**src/rtl/mem_port_arbiter.sv**
```systemverilog
// mem_port_arbiter
// Shares one single-ported memory between the instruction-fetch port (if_*)
// and the MEM-stage load/store port (d_*). One transaction is in flight at a
// time. Data requests have priority, but after STARVE_LIM consecutive data
// grants with fetch waiting, fetch is forced to win.
//
// Ports
//   clk, rst          : rising-edge clock, synchronous active-high reset
//   if_req/if_addr    : fetch request (level, held until if_ack) and address
//   if_rdata/if_ack   : fetch read data, valid with the one-cycle if_ack pulse
//   d_req/d_we/d_be   : data request, store select, store byte enables
//   d_addr/d_wdata    : data address and store data
//   d_rdata/d_ack     : load data, valid with the one-cycle d_ack pulse
//   mem_req..mem_wdata: registered request to memory, stable until mem_ack
//   mem_rdata/mem_ack : memory read data and completion strobe
//   stall_if/stall_mem: freeze the IF / MEM stage while their access pends
module mem_port_arbiter #(
  parameter int XLEN       = 32,
  parameter int STARVE_LIM = 4
) (
  input  logic            clk,
  input  logic            rst,
  input  logic            if_req,
  input  logic [XLEN-1:0] if_addr,
  output logic [XLEN-1:0] if_rdata,
  output logic            if_ack,
  input  logic            d_req,
  input  logic            d_we,
  input  logic [3:0]      d_be,
  input  logic [XLEN-1:0] d_addr,
  input  logic [XLEN-1:0] d_wdata,
  output logic [XLEN-1:0] d_rdata,
  output logic            d_ack,
  output logic            mem_req,
  output logic            mem_we,
  output logic [3:0]      mem_be,
  output logic [XLEN-1:0] mem_addr,
  output logic [XLEN-1:0] mem_wdata,
  input  logic [XLEN-1:0] mem_rdata,
  input  logic            mem_ack,
  output logic            stall_if,
  output logic            stall_mem
);

  typedef enum logic [1:0] {IDLE, BUSY_D, BUSY_I, RESP} state_t;

  localparam logic [3:0] LIM = 4'(STARVE_LIM);

  state_t     state, state_nxt;
  logic [3:0] starve_cnt, starve_nxt;
  logic       grant_d, grant_i;
  logic       busy;

  assign busy = (state == BUSY_D) || (state == BUSY_I);

  // Acks are registered, so the stalls drop in the same cycle the winner sees
  // its ack; nothing here depends on mem_ack or mem_rdata combinationally.
  assign stall_if  = if_req & ~if_ack;
  assign stall_mem = d_req  & ~d_ack;

  // NOTE: every signal assigned in this block gets a default first; a path
  // that leaves one unassigned would infer a latch.
  always_comb begin
    state_nxt  = state;
    starve_nxt = starve_cnt;
    grant_d    = 1'b0;
    grant_i    = 1'b0;
    unique case (state)
      IDLE: begin
        // Data wins unless fetch has already been passed over LIM times.
        if (d_req && !(if_req && starve_cnt == LIM)) grant_d = 1'b1;
        else if (if_req)                            grant_i = 1'b1;

        if (!if_req || grant_i)                 starve_nxt = '0;
        else if (grant_d && starve_cnt != LIM)  starve_nxt = starve_cnt + 4'd1;

        if (grant_d)      state_nxt = BUSY_D;
        else if (grant_i) state_nxt = BUSY_I;
      end
      BUSY_D, BUSY_I: if (mem_ack) state_nxt = RESP;
      RESP:           state_nxt = IDLE;
      default:        state_nxt = IDLE;
    endcase
  end

  // NOTE: sequential state uses non-blocking assignments only, so every
  // register samples its inputs from before the edge regardless of order.
  always_ff @(posedge clk) begin
    if (rst) begin
      state      <= IDLE;
      starve_cnt <= '0;
      mem_req    <= 1'b0;
      mem_we     <= 1'b0;
      mem_be     <= '0;
      mem_addr   <= '0;
      mem_wdata  <= '0;
      if_ack     <= 1'b0;
      d_ack      <= 1'b0;
      if_rdata   <= '0;
      d_rdata    <= '0;
    end else begin
      state      <= state_nxt;
      starve_cnt <= starve_nxt;
      if_ack     <= 1'b0;
      d_ack      <= 1'b0;

      if (grant_d) begin
        mem_req   <= 1'b1;
        mem_we    <= d_we;
        mem_be    <= d_we ? d_be : 4'hF;   // loads always read the full word
        mem_addr  <= d_addr;
        mem_wdata <= d_wdata;
      end else if (grant_i) begin
        mem_req  <= 1'b1;
        mem_we   <= 1'b0;
        mem_be   <= 4'hF;
        mem_addr <= if_addr;
      end

      // mem_ack outside BUSY_x (late ack after reset, stray pulse) is ignored.
      if (busy && mem_ack) begin
        mem_req <= 1'b0;
        if (state == BUSY_D) begin
          d_rdata <= mem_rdata;
          d_ack   <= 1'b1;
        end else begin
          if_rdata <= mem_rdata;
          if_ack   <= 1'b1;
        end
      end
    end
  end

endmodule
```
**config.mk**
```make
export PLATFORM = asap7
export DESIGN_NAME = mem_port_arbiter
export DESIGN_NICKNAME = d
export VERILOG_FILES = /design/src/rtl/mem_port_arbiter.sv
export SDC_FILE = /design/constraint.sdc
export NUM_CORES = 1
export LEC_CHECK = 0
export ABC_AREA = 1
export BUFFER_PORTS_ARGS = -buffer_cell BUFx2_ASAP7_75t_R
export CAP_MARGIN = 20
export CORE_ASPECT_RATIO = 0.9
export CORE_MARGIN = 0.5
export CORE_UTILIZATION = 47
export CORNER = BC
export DETAILED_ROUTE_END_ITERATION = 8
export PLACE_DENSITY = 0.79
export RECOVER_POWER = 100
export SYNTH_ARGS = -nofsm -noshare
export SYNTH_HDL_FRONTEND = slang
export SYNTH_SLANG_ARGS = --single-unit
```
**constraint.sdc**
```tcl
# times in ps, capacitances in fF
create_clock -name clk -period 195 [get_ports clk]
set_input_delay 39 -clock clk [delete_from_list [all_inputs] [get_ports clk]]
set_output_delay 39 -clock clk [all_outputs]
set_load 1 [all_outputs]
```
**asap7_excerpts/config.mk**
```make
# From asap7/config.mk (excerpt)
# The design's config.mk overrides what is set with ?=.
export DONT_USE_CELLS          = *x1p*_ASAP7* *xp*_ASAP7*
export DONT_USE_CELLS          += SDF* ICG*
export PLACE_DENSITY ?= 0.60
export MIN_ROUTING_LAYER       ?= M2
export MIN_CLK_ROUTING_LAYER   ?= M4
export MAX_ROUTING_LAYER       ?= M7
```
**asap7_excerpts/tech.lef**
```lef
# From asap7/lef/asap7_tech_1x_201209.lef (excerpt)
LAYER M2
  TYPE ROUTING ;
  DIRECTION HORIZONTAL ;
  WIDTH 0.018 ;
  PITCH 0.045 0.036 ;
END M2
LAYER M3
  TYPE ROUTING ;
  DIRECTION VERTICAL ;
  PITCH 0.036 ;
  WIDTH 0.018 ;
END M3
LAYER M4
  TYPE ROUTING ;
  DIRECTION HORIZONTAL ;
  PITCH 0.048 ;
  WIDTH 0.024 ;
END M4
LAYER M5
  TYPE ROUTING ;
  DIRECTION VERTICAL ;
  PITCH 0.048 ;
  WIDTH 0.024 ;
END M5
LAYER M6
  TYPE ROUTING ;
  DIRECTION HORIZONTAL ;
  PITCH 0.064 ;
  WIDTH 0.032 ;
END M6
LAYER M7
  TYPE ROUTING ;
  DIRECTION VERTICAL ;
  PITCH 0.064 ;
  WIDTH 0.032 ;
  TYPE ROUTING ;
  DIRECTION VERTICAL ;
END M7
# From asap7/lef/asap7sc7p5t_28_R_1x_220121a.lef (excerpt)
SITE asap7sc7p5t
  CLASS CORE ;
  SIZE 0.054 BY 0.270 ;
END asap7sc7p5t
```
**asap7_excerpts/setRC.tcl**
```tcl
# From asap7/setRC.tcl (excerpt)
# Resistance in kohm and capacitance in fF, per um of wire. Final timing uses extracted values instead.
set_layer_rc -layer M2 -resistance 4.62311E-02 -capacitance 1.84542E-01
set_layer_rc -layer M3 -resistance 3.63251E-02 -capacitance 1.53955E-01
set_layer_rc -layer M4 -resistance 2.03083E-02 -capacitance 1.89434E-01
set_layer_rc -layer M5 -resistance 1.93005E-02 -capacitance 1.71593E-01
set_layer_rc -layer M6 -resistance 1.18619E-02 -capacitance 1.76146E-01
set_layer_rc -layer M7 -resistance 1.25311E-02 -capacitance 1.47030E-01
set_wire_rc -signal -resistance 3.23151E-02 -capacitance 1.73323E-01
set_wire_rc -clock -resistance 5.13971E-02 -capacitance 1.44549E-01
```
**asap7_excerpts/cells.lib**
```liberty
/* Excerpt of the cell library that the flow read, with its values unchanged. It holds, for a
   selection of cell families, the type with the most total area after synthesis (run 1). Some cells
   of the worst setup path after layout (run 1) are included. Delay tables are given for some arcs
   of that path. Of an arc's conditions, only those that set its delay on the path are kept. All
   files have the units and conditions of the first. Everything else is left out. */
/* asap7/lib/NLDM/asap7sc7p5t_AO_RVT_FF_nldm_211120.lib.gz */
library (asap7sc7p5t_AO_RVT_FF_nldm_211120) {
  delay_model : table_lookup;
  capacitive_load_unit (1,ff);
  leakage_power_unit : "1pW";
  time_unit : "1ps";
  voltage_unit : "1V";
  nom_temperature : 0;
  nom_voltage : 0.77;
  operating_conditions (PVT_0P77V_0C) {
    process : 1;
    temperature : 0;
    voltage : 0.77;
  }
  cell (AOI21x1_ASAP7_75t_R) {
    area : 0.11664;
    leakage_power () {
      value : 80.7926;
    }
    pin (Y) {
      direction : output;
      function : "(!A1 * !B) + (!A2 * !B)";
      max_capacitance : 23.04;
    }
    pin (A1) {
      direction : input;
      capacitance : 1.23979;
    }
    pin (A2) {
      direction : input;
      capacitance : 1.08977;
    }
    pin (B) {
      direction : input;
      capacitance : 1.24162;
    }
  }
}
/* asap7/lib/NLDM/asap7sc7p5t_INVBUF_RVT_FF_nldm_220122.lib.gz */
library (asap7sc7p5t_INVBUF_RVT_FF_nldm_211120) {
  lu_table_template (delay_template_7x7_x1) {
    variable_1 : input_net_transition;
    variable_2 : total_output_net_capacitance;
  }
  cell (INVx1_ASAP7_75t_R) {
    area : 0.04374;
    leakage_power () {
      value : 32.6162;
    }
    pin (Y) {
      direction : output;
      function : "!A";
      max_capacitance : 46.08;
      timing () {
        related_pin : "A";
        timing_sense : negative_unate;
        timing_type : combinational;
        cell_rise (delay_template_7x7_x1) {
          index_1 ("5, 10, 20, 40, 80, 160, 320");
          index_2 ("0.72, 1.44, 2.88, 5.76, 11.52, 23.04, 46.08");
          values ( \
            "5.14806, 7.10554, 10.9386, 18.4988, 33.611, 63.8098, 124.057", \
            "6.61307, 8.77241, 12.5882, 20.1878, 35.2695, 65.3812, 125.717", \
            "8.68634, 11.5546, 16.0743, 23.6779, 38.7117, 68.7532, 129.057", \
            "11.5826, 15.3862, 21.4407, 30.6086, 45.8807, 76.0423, 136.01", \
            "15.5679, 20.7902, 28.861, 41.2033, 59.6935, 89.9615, 149.886", \
            "21.3729, 28.3053, 39.0587, 55.8996, 80.5968, 117.616, 178.899", \
            "30.1036, 39.2435, 53.6985, 75.924, 109.691, 159.007, 233.942" \
          );
        }
      }
    }
    pin (A) {
      direction : input;
      capacitance : 0.683716;
    }
  }
}
/* asap7/lib/NLDM/asap7sc7p5t_OA_RVT_FF_nldm_211120.lib.gz */
library (asap7sc7p5t_OA_RVT_FF_nldm_211120) {
  lu_table_template (delay_template_7x7_x1) {
    variable_1 : input_net_transition;
    variable_2 : total_output_net_capacitance;
  }
  cell (OA21x2_ASAP7_75t_R) {
    area : 0.10206;
    pin (Y) {
      direction : output;
      function : "(A1 * B) + (A2 * B)";
      max_capacitance : 92.16;
      timing () {
        related_pin : "B";
        timing_sense : positive_unate;
        timing_type : combinational;
        when : "(A1 * !A2)";
        cell_rise (delay_template_7x7_x1) {
          index_1 ("5, 10, 20, 40, 80, 160, 320");
          index_2 ("1.44, 2.88, 5.76, 11.52, 23.04, 46.08, 92.16");
          values ( \
            "16.2206, 18.7715, 23.1502, 31.1067, 46.4611, 76.8978, 137.659", \
            "17.1387, 19.688, 24.067, 32.0298, 47.3849, 77.8255, 138.587", \
            "18.9316, 21.4773, 25.8598, 33.8223, 49.1643, 79.6105, 140.368", \
            "21.713, 24.3251, 28.7729, 36.8195, 52.1936, 82.6403, 143.418", \
            "25.7161, 28.3808, 32.8934, 40.9589, 56.4464, 86.9932, 147.727", \
            "31.0501, 33.8855, 38.5195, 46.6284, 62.1785, 92.6434, 153.608", \
            "37.5161, 40.666, 45.6937, 54.1401, 69.7116, 100.244, 161.192" \
          );
        }
      }
    }
    pin (A1) {
      direction : input;
      capacitance : 0.618357;
    }
    pin (A2) {
      direction : input;
      capacitance : 0.64849;
    }
    pin (B) {
      direction : input;
      capacitance : 0.636321;
    }
  }
  cell (OAI21x1_ASAP7_75t_R) {
    area : 0.11664;
    leakage_power () {
      value : 91.5746;
    }
    pin (Y) {
      direction : output;
      function : "(!A1 * !A2) + (!B)";
      max_capacitance : 46.08;
    }
    pin (A1) {
      direction : input;
      capacitance : 1.23921;
    }
    pin (A2) {
      direction : input;
      capacitance : 1.07892;
    }
    pin (B) {
      direction : input;
      capacitance : 1.37889;
    }
  }
}
/* asap7/lib/NLDM/asap7sc7p5t_SIMPLE_RVT_FF_nldm_211120.lib.gz */
library (asap7sc7p5t_SIMPLE_RVT_FF_nldm_250407) {
  cell (NAND2x1_ASAP7_75t_R) {
    area : 0.08748;
    cell_leakage_power : 73.0228;
    leakage_power () {
      value : 73.0228;
    }
    pin (Y) {
      direction : output;
      function : "(!A) + (!B)";
      max_capacitance : 46.08;
    }
    pin (A) {
      direction : input;
      capacitance : 1.07898;
    }
    pin (B) {
      direction : input;
      capacitance : 1.08055;
    }
  }
}
/* asap7/lib/NLDM/asap7sc7p5t_SEQ_RVT_FF_nldm_220123.lib */
library (asap7sc7p5t_SEQ_RVT_FF_nldm_220123) {
  lu_table_template (delay_template_7x7) {
    variable_1 : input_net_transition;
    variable_2 : total_output_net_capacitance;
  }
  cell (DFFHQNx1_ASAP7_75t_R) {
    area : 0.2916;
    leakage_power () {
      value : 150.698;
    }
    pin (QN) {
      direction : output;
      function : "IQN";
      max_capacitance : 46.08;
      timing () {
        related_pin : "CLK";
        timing_sense : non_unate;
        timing_type : rising_edge;
        cell_fall (delay_template_7x7) {
          index_1 ("5, 10, 20, 40, 80, 160, 320");
          index_2 ("0.72, 1.44, 2.88, 5.76, 11.52, 23.04, 46.08");
          values ( \
            "32.221, 35.789, 41.5655, 50.4255, 65.2031, 92.4605, 145.878", \
            "33.746, 37.3171, 43.095, 51.954, 66.7169, 93.9906, 147.409", \
            "36.461, 40.0331, 45.8049, 54.6668, 69.46, 96.7046, 150.123", \
            "40.3932, 43.9543, 49.7248, 58.5865, 73.3693, 100.627, 154.045", \
            "45.564, 49.1282, 54.8955, 63.7651, 78.5317, 105.809, 159.231", \
            "52.3004, 55.8437, 61.6145, 70.4879, 85.2735, 112.537, 165.966", \
            "60.604, 64.1543, 69.9242, 78.7897, 93.5819, 120.861, 174.31" \
          );
        }
      }
    }
    pin (CLK) {
      direction : input;
      capacitance : 0.52201;
    }
    pin (D) {
      direction : input;
      capacitance : 0.62135;
    }
    ff (IQN,IQNN) {
      clocked_on : "CLK";
      next_state : "!D";
    }
  }
}
```
* Cells and area after synthesis (run 1), for the excerpt's cell types
** Cells by type
- DFFHQNx1 :: number 142, area 41.407 um2
- NAND2x1 :: number 110, area 9.623 um2
- INVx1 :: number 217, area 9.492 um2
- OAI21x1 :: number 68, area 7.932 um2
- OA21x2 :: number 68, area 6.940 um2
- AOI21x1 :: number 43, area 5.016 um2
- types not in the excerpt (14) :: number 207, area 19.610 um2
- total :: number 855, area 100.019 um2

* Worst setup path after layout (run 1), arc by arc
Extracted parasitics: loads include the wires, and delays are computed at the effective capacitance, not at the whole load.
** Start of the path
- Path kind :: reg-to-reg
- Launch clock arrival :: 61.7 ps
** Arc by arc
- DFFHQNx1 :: timing arc CLK->QN, edge in and out rise->fall, wire delay to the input 0.0 ps, slew at the input 11.9 ps, fanout 3, load capacitance 3.03 fF, arc delay 44.0 ps, output arrival 105.7 ps
- INVx1 :: timing arc A->Y, edge in and out fall->rise, wire delay to the input 0.1 ps, slew at the input 25.8 ps, fanout 3, load capacitance 2.59 fF, arc delay 16.5 ps, output arrival 122.3 ps
- AND3x1 :: timing arc A->Y, edge in and out rise->rise, wire delay to the input 0.2 ps, slew at the input 21.6 ps, fanout 7, load capacitance 6.05 fF, arc delay 35.7 ps, output arrival 158.3 ps
- BUFx2 :: timing arc A->Y, edge in and out rise->rise, wire delay to the input 0.6 ps, slew at the input 41.0 ps, fanout 13, load capacitance 10.41 fF, arc delay 32.2 ps, output arrival 191.1 ps
- OA21x2 :: timing arc A1->Y, edge in and out rise->rise, wire delay to the input 2.9 ps, slew at the input 37.9 ps, fanout 1, load capacitance 0.68 fF, arc delay 22.4 ps, output arrival 216.4 ps
- OA21x2 :: timing arc B->Y, edge in and out rise->rise, wire delay to the input 0.0 ps, slew at the input 7.2 ps, fanout 1, load capacitance 0.72 fF, arc delay 15.3 ps, output arrival 231.8 ps
** At the end point
- Arrival time :: 231.8 ps
- Required time :: 246.4 ps
- Path slack :: 14.6 ps

==> results of run 1 <==
==> how the worst min path moves through the flow <==
stage	startpoint	cells after the start	to
5_1_grt	d_wdata[20]	4	mem_wdata[20]$_SDFFE_PP0P_
3_5_place_dp	mem_addr[24]$_SDFFE_PP0P_	2	mem_addr[24]$_SDFFE_PP0P_
2_1_floorplan	d_be[3]	2	mem_be[3]$_SDFFE_PP0P_
6_report	if_addr[30]	5	mem_addr[30]$_SDFFE_PP0P_
3_3_place_gp	mem_addr[16]$_SDFFE_PP0P_	2	mem_addr[16]$_SDFFE_PP0P_
4_1_cts	if_addr[7]	5	mem_addr[7]$_SDFFE_PP0P_
==> layer usage <==
metal	wire (um)	track usage, %
M4	231	4.26
M3	1030	20.1
M2	835	24.4
M5	105	3.88
M6	0	0
M7	0	0
==> registers in the layout, summed over array words and instances, names as in the netlist <==
register    cells
d_rdata        32
if_rdata       32
mem_addr       32
mem_wdata      32
mem_be          4
starve_cnt      4
state           2
d_ack           1
if_ack          1
mem_req         1
mem_we          1
==> cells by family after synthesis <==
| kind of cell | synth area share (%) |
|---|---|
| xor gates and xnor gates | 0.160 |
| AOI/OAI and AO/OA | 27.1 |
| buffers and inverters | 13.7 |
| and+or+nand+nor | 17.6 |
| DFF | 41.4 |
==> power groups by stage <==
stage               Combinational [mW]  Clock [mW]  Sequential (mW)
floorplan                        0.982           0             1.56
global placement                  1.33           0             1.57
detailed placement                1.35           0             1.57
CTS                               1.39        1.29             1.54
global route                      1.46        1.32             1.55
finish                            1.40        1.28             1.54
==> layout make-up <==
cell class	count	area [um^2]
Sequential cell	142	41.4
Tap cell	102	2.97
Clock inverter	7	0.904
Clock buffer	24	5.34
Multi-Input combinational cell	443	44.8
Inverter	217	9.51
Timing Repair Buffer	434	32.5
Fill cell	1008	73.8
==> per-stage QoR <==
stage               hold slack, ps  power, mW  instances  util [%]  setup WS, ps
floorplan                     40.5       2.54        855         -          4.33
global placement              45.2       2.91       1213      58.0          5.02
detailed placement            45.4       2.92       1213      58.0          2.43
CTS                         0.0262       4.22       1331      63.9          19.0
global route                0.0164       4.33       1369      65.1          7.76
finish                       0.211       4.22       1369      65.1          14.6
==> critical path, cell delays in order (launching register included) <==
cell                  delay [ps]
DFFHQNx1_ASAP7_75t_R          44
INVx1_ASAP7_75t_R             17
AND3x1_ASAP7_75t_R            36
BUFx2_ASAP7_75t_R             32
OA21x2_ASAP7_75t_R            22
OA21x2_ASAP7_75t_R            15
==> placed cells by master (no fill, tap or decap), drive strengths merged, types with 2 or more instances in the layout <==
| cell type | Yosys | layout |
|---|---|---|
| AO21 | 38 | 38 |
| AND3 | 3 | 3 |
| OAI21 | 68 | 68 |
| OA21 | 68 | 68 |
| AOI21 | 43 | 43 |
| NOR2 | 39 | 39 |
| NAND2 | 111 | 111 |
| DFFHQN | 142 | 142 |
| NAND3 | 2 | 2 |
| BUF | 53 | 458 |
| AND2 | 37 | 37 |
| OA211 | 32 | 32 |
| INV | 217 | 223 |
==> impl_metrics.csv, run 1 <==
group,metric,value,unit
run_status,outcome,"finished, final reports clean",
route,routed_wire_length_per_instance,1.61,um
route,residual_antenna_violating_net_count_after_detailed_routing,0,
final_layout,finish.instance_area,137,um^2
pwr,seq_power_share,36.5,%
route,number_of_vias_per_cell,6.02,
critical_path,reg2reg_to,"if_rdata[4]$_SDFFE_PP0P_",
flow_run,cap_violations,0,
clocking,ctsHoldBuffers,87,
synthesis,synthesis.area_per_instance,0.117,um^2
place,dpl_cell_area,122,um^2
die,fp.dieW,16.4,um
clocking,clk_path_buf_depth,2,
timing,slew_headroom,72.1,%
synthesis,synth.cell_area,100,um^2
critical_path,regToRegStartpoint,"state[1]$_SDFFE_PP0P_",
synthesis,postSynth.topFlopCell,"DFFHQNx1_ASAP7_75t_R",
critical_path,critical_path.max_fanout,13,
route,total_length_of_routed_wires,2210,um
synthesis,seq_area_frac_synth,41.4,%
clocking,cts-htree-levels,4,
critical_path,critPathLaunchType,"flop",
clocking,clkTransAtPathRegs,12,ps
timing,achievable-frequency,5540,MHz
grt,grt_overflow_total,0,
hold_path,hp-class,"in2reg",
clocking,cts_root_buffer,"BUFx4_ASAP7_75t_R",
clocking,cts-resized-gates,0,
pwr,cell_internal_pwr,2.91,mW
final_layout,antenna-diode-count,0,
final_layout,proportion_of_layout_cells_with_a_drive_suffix_above_1,48.5,%
pwr,power_density,30700,nW/um^2
clocking,cts_post_setup_buffers_inserted,0,
timing,finClkSkew,5.08,ps
grt,grt_max_degree,43,
critical_path,worst-endpoint-arrival,232,ps
die,io_pins,276,
synthesis,netlist_top_cells_area,"DFFHQNx1_ASAP7_75t_R (41%), NAND2x1_ASAP7_75t_R (9.6%), INVx1_ASAP7_75t_R (9.5%)",
clocking,clk-insertion-delay-late,63,ps
synthesis,synth_async_sr_flop_share,0,%
pwr,maximum_vdd_drop,11.8,mV
critical_path,setup.reg_to_reg.worst_slack,15,ps
grt,first_pass_grt_wire_length,3450,um
die,floorplan_row_count,51,
critical_path,reg2regPathDepth,5,
die,floorplan.initialDensity,47.4,%
synthesis,synthesis.instances,855,
final_layout,synthToLayoutAreaGrowth,37.4,%
critical_path,worstPathRequired,246,ps
grt,grt_pass1_vias,7816,
synthesis,number_of_nets_in_the_synthesized_netlist,993,
timing,timing_worst_slew_pin_value,89.3,ps
timing,final.period_utilization,92.5,%
pwr,netSwitchingPower,1.31,mW
die,area_of_the_die,243,um^2
grt,grtUsageTotal,10.7,%
synthesis,ys_types,20,
timing,fin_crit,180,ps
timing,final-max-slew-violation-count,0,
route,drc,0,
synthesis,synth_seq_cells,142,
place,place_congestion,0.547,
route,dr.first_iter.drc_count,121,
pwr,power.combinational.fraction,33.1,%
final_layout,num-nets-final,1393,
clocking,tritoncts.num_buffers,17,
pwr,power_switching_share,31.0,%
die,coreArea,211,um^2
critical_path,cp-end-kind,"flop",
critical_path,worstSetupStartpoint,"state[1]$_SDFFE_PP0P_",
clocking,cts_tree,"done",
synthesis,yosys_warnings,1,
timing,setup_total_negative_slack,0,ps
pwr,pwr-share-clk,30.4,%
place,dp_hpwl,1530,um
critical_path,endpoint,"if_rdata[4]$_SDFFE_PP0P_",
die,chipHeight,14.8,um
timing,finalHoldViolations,0,
synthesis,most_frequently_used_cell_type_in_the_post_synthesis_netlist,"INVx1_ASAP7_75t_R",
clocking,clock_sinks,142,
timing,number_of_setup_violations_in_the_final_report,0,
route,vias,8239,
critical_path,setup.worst_path.class,"reg2reg",
synthesis,synth.cells.most_frequent,"INVx1_ASAP7_75t_R (217), DFFHQNx1_ASAP7_75t_R (142), NAND2x1_ASAP7_75t_R (110)",
synthesis,synth_top_cell_area_share,41.4,%
pwr,leakagePower,83.7,nW
synthesis,synthDominantAreaCellType,"DFFHQNx1_ASAP7_75t_R",
place,portBuffers,275,
timing,unrepaired_setup_endpoints_after_global_routing,"false",
route,first_pass_iters,2,
Power figures use the tool's default switching activity.
==> run 2: changes to the inputs <==
--- a/config.mk
+++ b/config.mk
@@ -6,14 +6,13 @@
 export NUM_CORES = 1
 export LEC_CHECK = 0
 export ABC_AREA = 1
-export BUFFER_PORTS_ARGS = -buffer_cell BUFx2_ASAP7_75t_R
 export CAP_MARGIN = 20
 export CORE_ASPECT_RATIO = 0.9
 export CORE_MARGIN = 0.5
-export CORE_UTILIZATION = 47
+export CORE_UTILIZATION = 40
 export CORNER = BC
 export DETAILED_ROUTE_END_ITERATION = 8
-export PLACE_DENSITY = 0.79
+export DONT_BUFFER_PORTS = 1
 export RECOVER_POWER = 100
 export SYNTH_ARGS = -nofsm -noshare
 export SYNTH_HDL_FRONTEND = slang
==> run 2 against run 1 <==
Effect of this change:
- worst hold slack better by 2.6 ps
- largest power group unchanged
- highest routed layer unchanged
- sequential share of layout area up 0.60 points
- design area down 2.0%
- sequential power about the same
==> impl_metrics.csv, run 2 (synthesis gave the netlist of run 1 again) <==
group,metric,value,unit
run_status,outcome,"finished, final reports clean",
route,total_length_of_routed_wires,2250,um
critical_path,setup.worst_path.class,"reg2reg",
grt,grt_overflow_total,0,
route,first_pass_iters,4,
timing,fin_crit,195,ps
die,coreArea,246,um^2
critical_path,worstPathRequired,249,ps
critical_path,worst-endpoint-arrival,248,ps
pwr,power_density,30300,nW/um^2
place,placedCellCount,944,
timing,final.period_utilization,99.8,%
final_layout,layout.cells.most_common,"BUFx2_ASAP7_75t_R",
pwr,leakagePower,81.7,nW
clocking,tritoncts.num_buffers,17,
route,detail_route.wirelength.m2,882,um
die,io_pins,276,
critical_path,reg2regPathDepth,8,
route,number_of_vias_per_cell,6.08,
timing,slew_headroom,59.9,%
critical_path,critical_path.max_fanout,31,
clocking,clk-insertion-delay-late,62,ps
critical_path,cp-end-kind,"flop",
clocking,cts-htree-levels,4,
timing,number_of_setup_violations_in_the_final_report,0,
final_layout,highest_count_cells_in_the_layout_ignoring_fill_and_taps,"BUFx2_ASAP7_75t_R (334), INVx1_ASAP7_75t_R (215), DFFHQNx1_ASAP7_75t_R (142), NAND2x1_ASAP7_75t_R (110)",
route,m4WireLength,214,um
critical_path,worst_path_largest_cell_delay,47,ps
timing,finalHoldWorstSlack,2.80,ps
final_layout,nFillCells,1260,
pwr,maximum_vdd_drop,12.2,mV
critical_path,timing.critical_path.slowest_stage_cell,"DFFHQNx1_ASAP7_75t_R",
grt,grt_max_degree,43,
hold_path,end_point_of_the_worst_hold_path,"mem_addr[30]$_SDFFE_PP0P_",
route,detailroute.wirelength.m3,1050,um
route,dr.first_iter.drc_count,110,
pwr,p_total,4.08,mW
grt,grt_pass1_vias,7204,
die,floorplan_row_count,55,
die,area_of_the_die,283,um^2
critical_path,critPathLaunchType,"flop",
critical_path,reg2reg_to,"mem_addr[22]$_SDFFE_PP0P_",
final_layout,layout_cells_excl_fill,1310,
route,routed_wire_length_per_instance,1.72,um
final_layout,seqCellArea,41.4,um^2
timing,finalHoldViolations,0,
timing,worst_slack,0.427,ps
grt,grtUsageTotal,9.30,%
final_layout,proportion_of_layout_cells_with_a_drive_suffix_above_1,45.8,%
critical_path,setup.reg_to_reg.worst_slack,0.4,ps
clocking,cts_tree,"done",
hold_path,hp-start,"d_addr[30]",
route,vias,7960,
critical_path,regToRegStartpoint,"state[0]$_SDFFE_PP0P_",
clocking,clock_sinks,142,
timing,final-max-slew-violation-count,0,
route,residual_antenna_violating_net_count_after_detailed_routing,0,
place,place_congestion,0.540,
hold_path,hp-class,"in2reg",
clocking,cts_root_buffer,"BUFx4_ASAP7_75t_R",
die,fp.dieW,17.7,um
grt,first_pass_grt_wire_length,3360,um
flow_run,cap_violations,0,
timing,setup_total_negative_slack,0,ps
die,chipHeight,16.0,um
timing,finClkSkew,3.59,ps
clocking,clkTransAtPathRegs,13,ps
hold_path,timing.hold.worst_path_depth,5,
final_layout,synthToLayoutAreaGrowth,34.7,%
place,dp_hpwl,1450,um
final_layout,num-nets-final,1325,
final_layout,multiInputGateArea,44.9,um^2
timing,timing_worst_slew_pin_value,128,ps
route,drc,0,
clocking,clk_path_buf_depth,2,
timing,achievable-frequency,5140,MHz
place,portBuffers,0,
die,floorplan.initialDensity,40.6,%
final_layout,antenna-diode-count,0,
critical_path,crit_path_cell_trace,"NAND2x1, BUFx6f, BUFx6f, OAI21x1, NAND2x1, BUFx2, AOI21x1, BUFx2",
place,pre_cts_ws,11.5,ps
==> run 2: cell count changes in the layout (fill, tap and decap cells not counted), moves of 2 or more <==
cell / before / now
BUFx3_ASAP7_75t_R: 13 / 17
INVx3_ASAP7_75t_R: 2 / 0
CKINVDCx6p67_ASAP7_75t_R: 0 / 3
BUFx2_ASAP7_75t_R: 413 / 334
INVx6_ASAP7_75t_R: 2 / 5
==> run 2: area by class of cell <==
cell class / count / area share, %
multi-input cells: 443 / 33.3
well taps: 110 / 2.38
clock inverters: 14 / 2.19
inverters: 217 / 7.07
flip-flops and latches: 142 / 30.7
repair buffers: 366 / 21.7
clock buffers: 18 / 2.67
==> run 2: layer usage <==
metal | part of all wire (%) | track usage (%) | vias up
M7 | 0 | 0 | -
M4 | 9.5 | 3.46 | 164
M1 | - | - | 3258
M3 | 47 | 17.2 | 503
M5 | 4.6 | 3.37 | 0
M2 | 39 | 21.7 | 4035
M6 | 0 | 0 | 0
==> run 2: worst max path at each step <==
stage | startpoint | endpoint | slack (ps) | cells past startpoint
after floorplan | starve_cnt[0]$_SDFFE_PP0P_ | mem_wdata[23]$_SDFFE_PP0P_ | 4 | 9
after global placement | state[0]$_SDFFE_PP0P_ | state[1]$_SDFFE_PP0P_ | 14 | 6
after detailed placement | state[0]$_SDFFE_PP0P_ | state[1]$_SDFFE_PP0P_ | 11 | 6
after CTS | state[0]$_SDFFE_PP0P_ | mem_wdata[22]$_SDFFE_PP0P_ | 5 | 8
after global routing | starve_cnt[1]$_SDFFE_PP0P_ | mem_addr[15]$_SDFFE_PP0P_ | -1 | 10
final | state[0]$_SDFFE_PP0P_ | mem_addr[22]$_SDFFE_PP0P_ | 0.4 | 8
==> run 2: worst max-delay path, delay by kind of cell (launching register included) <==
| family | cells | cell delay [ps] |
|---|---|---|
| AO/OA/AOI/OAI | 2 | 31 |
| AND/OR/NAND/NOR | 2 | 23 |
| flip-flops | 1 | 47 |
| buffers and inverters | 4 | 63 |
==> run 2: timing repair <==
action | in CTS | in global routing
setup endpoints to repair | 0 | 19
hold buffers | 198 | 132
setup buffers | 0 | 3
hold endpoints to repair | 139 | 73
resized for setup | 0 | 3
==> run 2: report_power, final <==
| part | leakage [nW] | switching [mW] | internal, mW |
|---|---|---|---|
| Clock | 4.89 | 0.564 | 0.589 |
| Sequential | 23.0 | 0.106 | 1.43 |
| Combinational | 53.8 | 0.713 | 0.681 |
| Total | 81.7 | 1.38 | 2.70 |
==> run 2: through the flow <==
stage,util [%],area [um^2]
floorplan,-,100
global placement,42.0,103
detailed placement,42.0,103
CTS,50.6,124
global route,54.7,135
finish,54.7,135
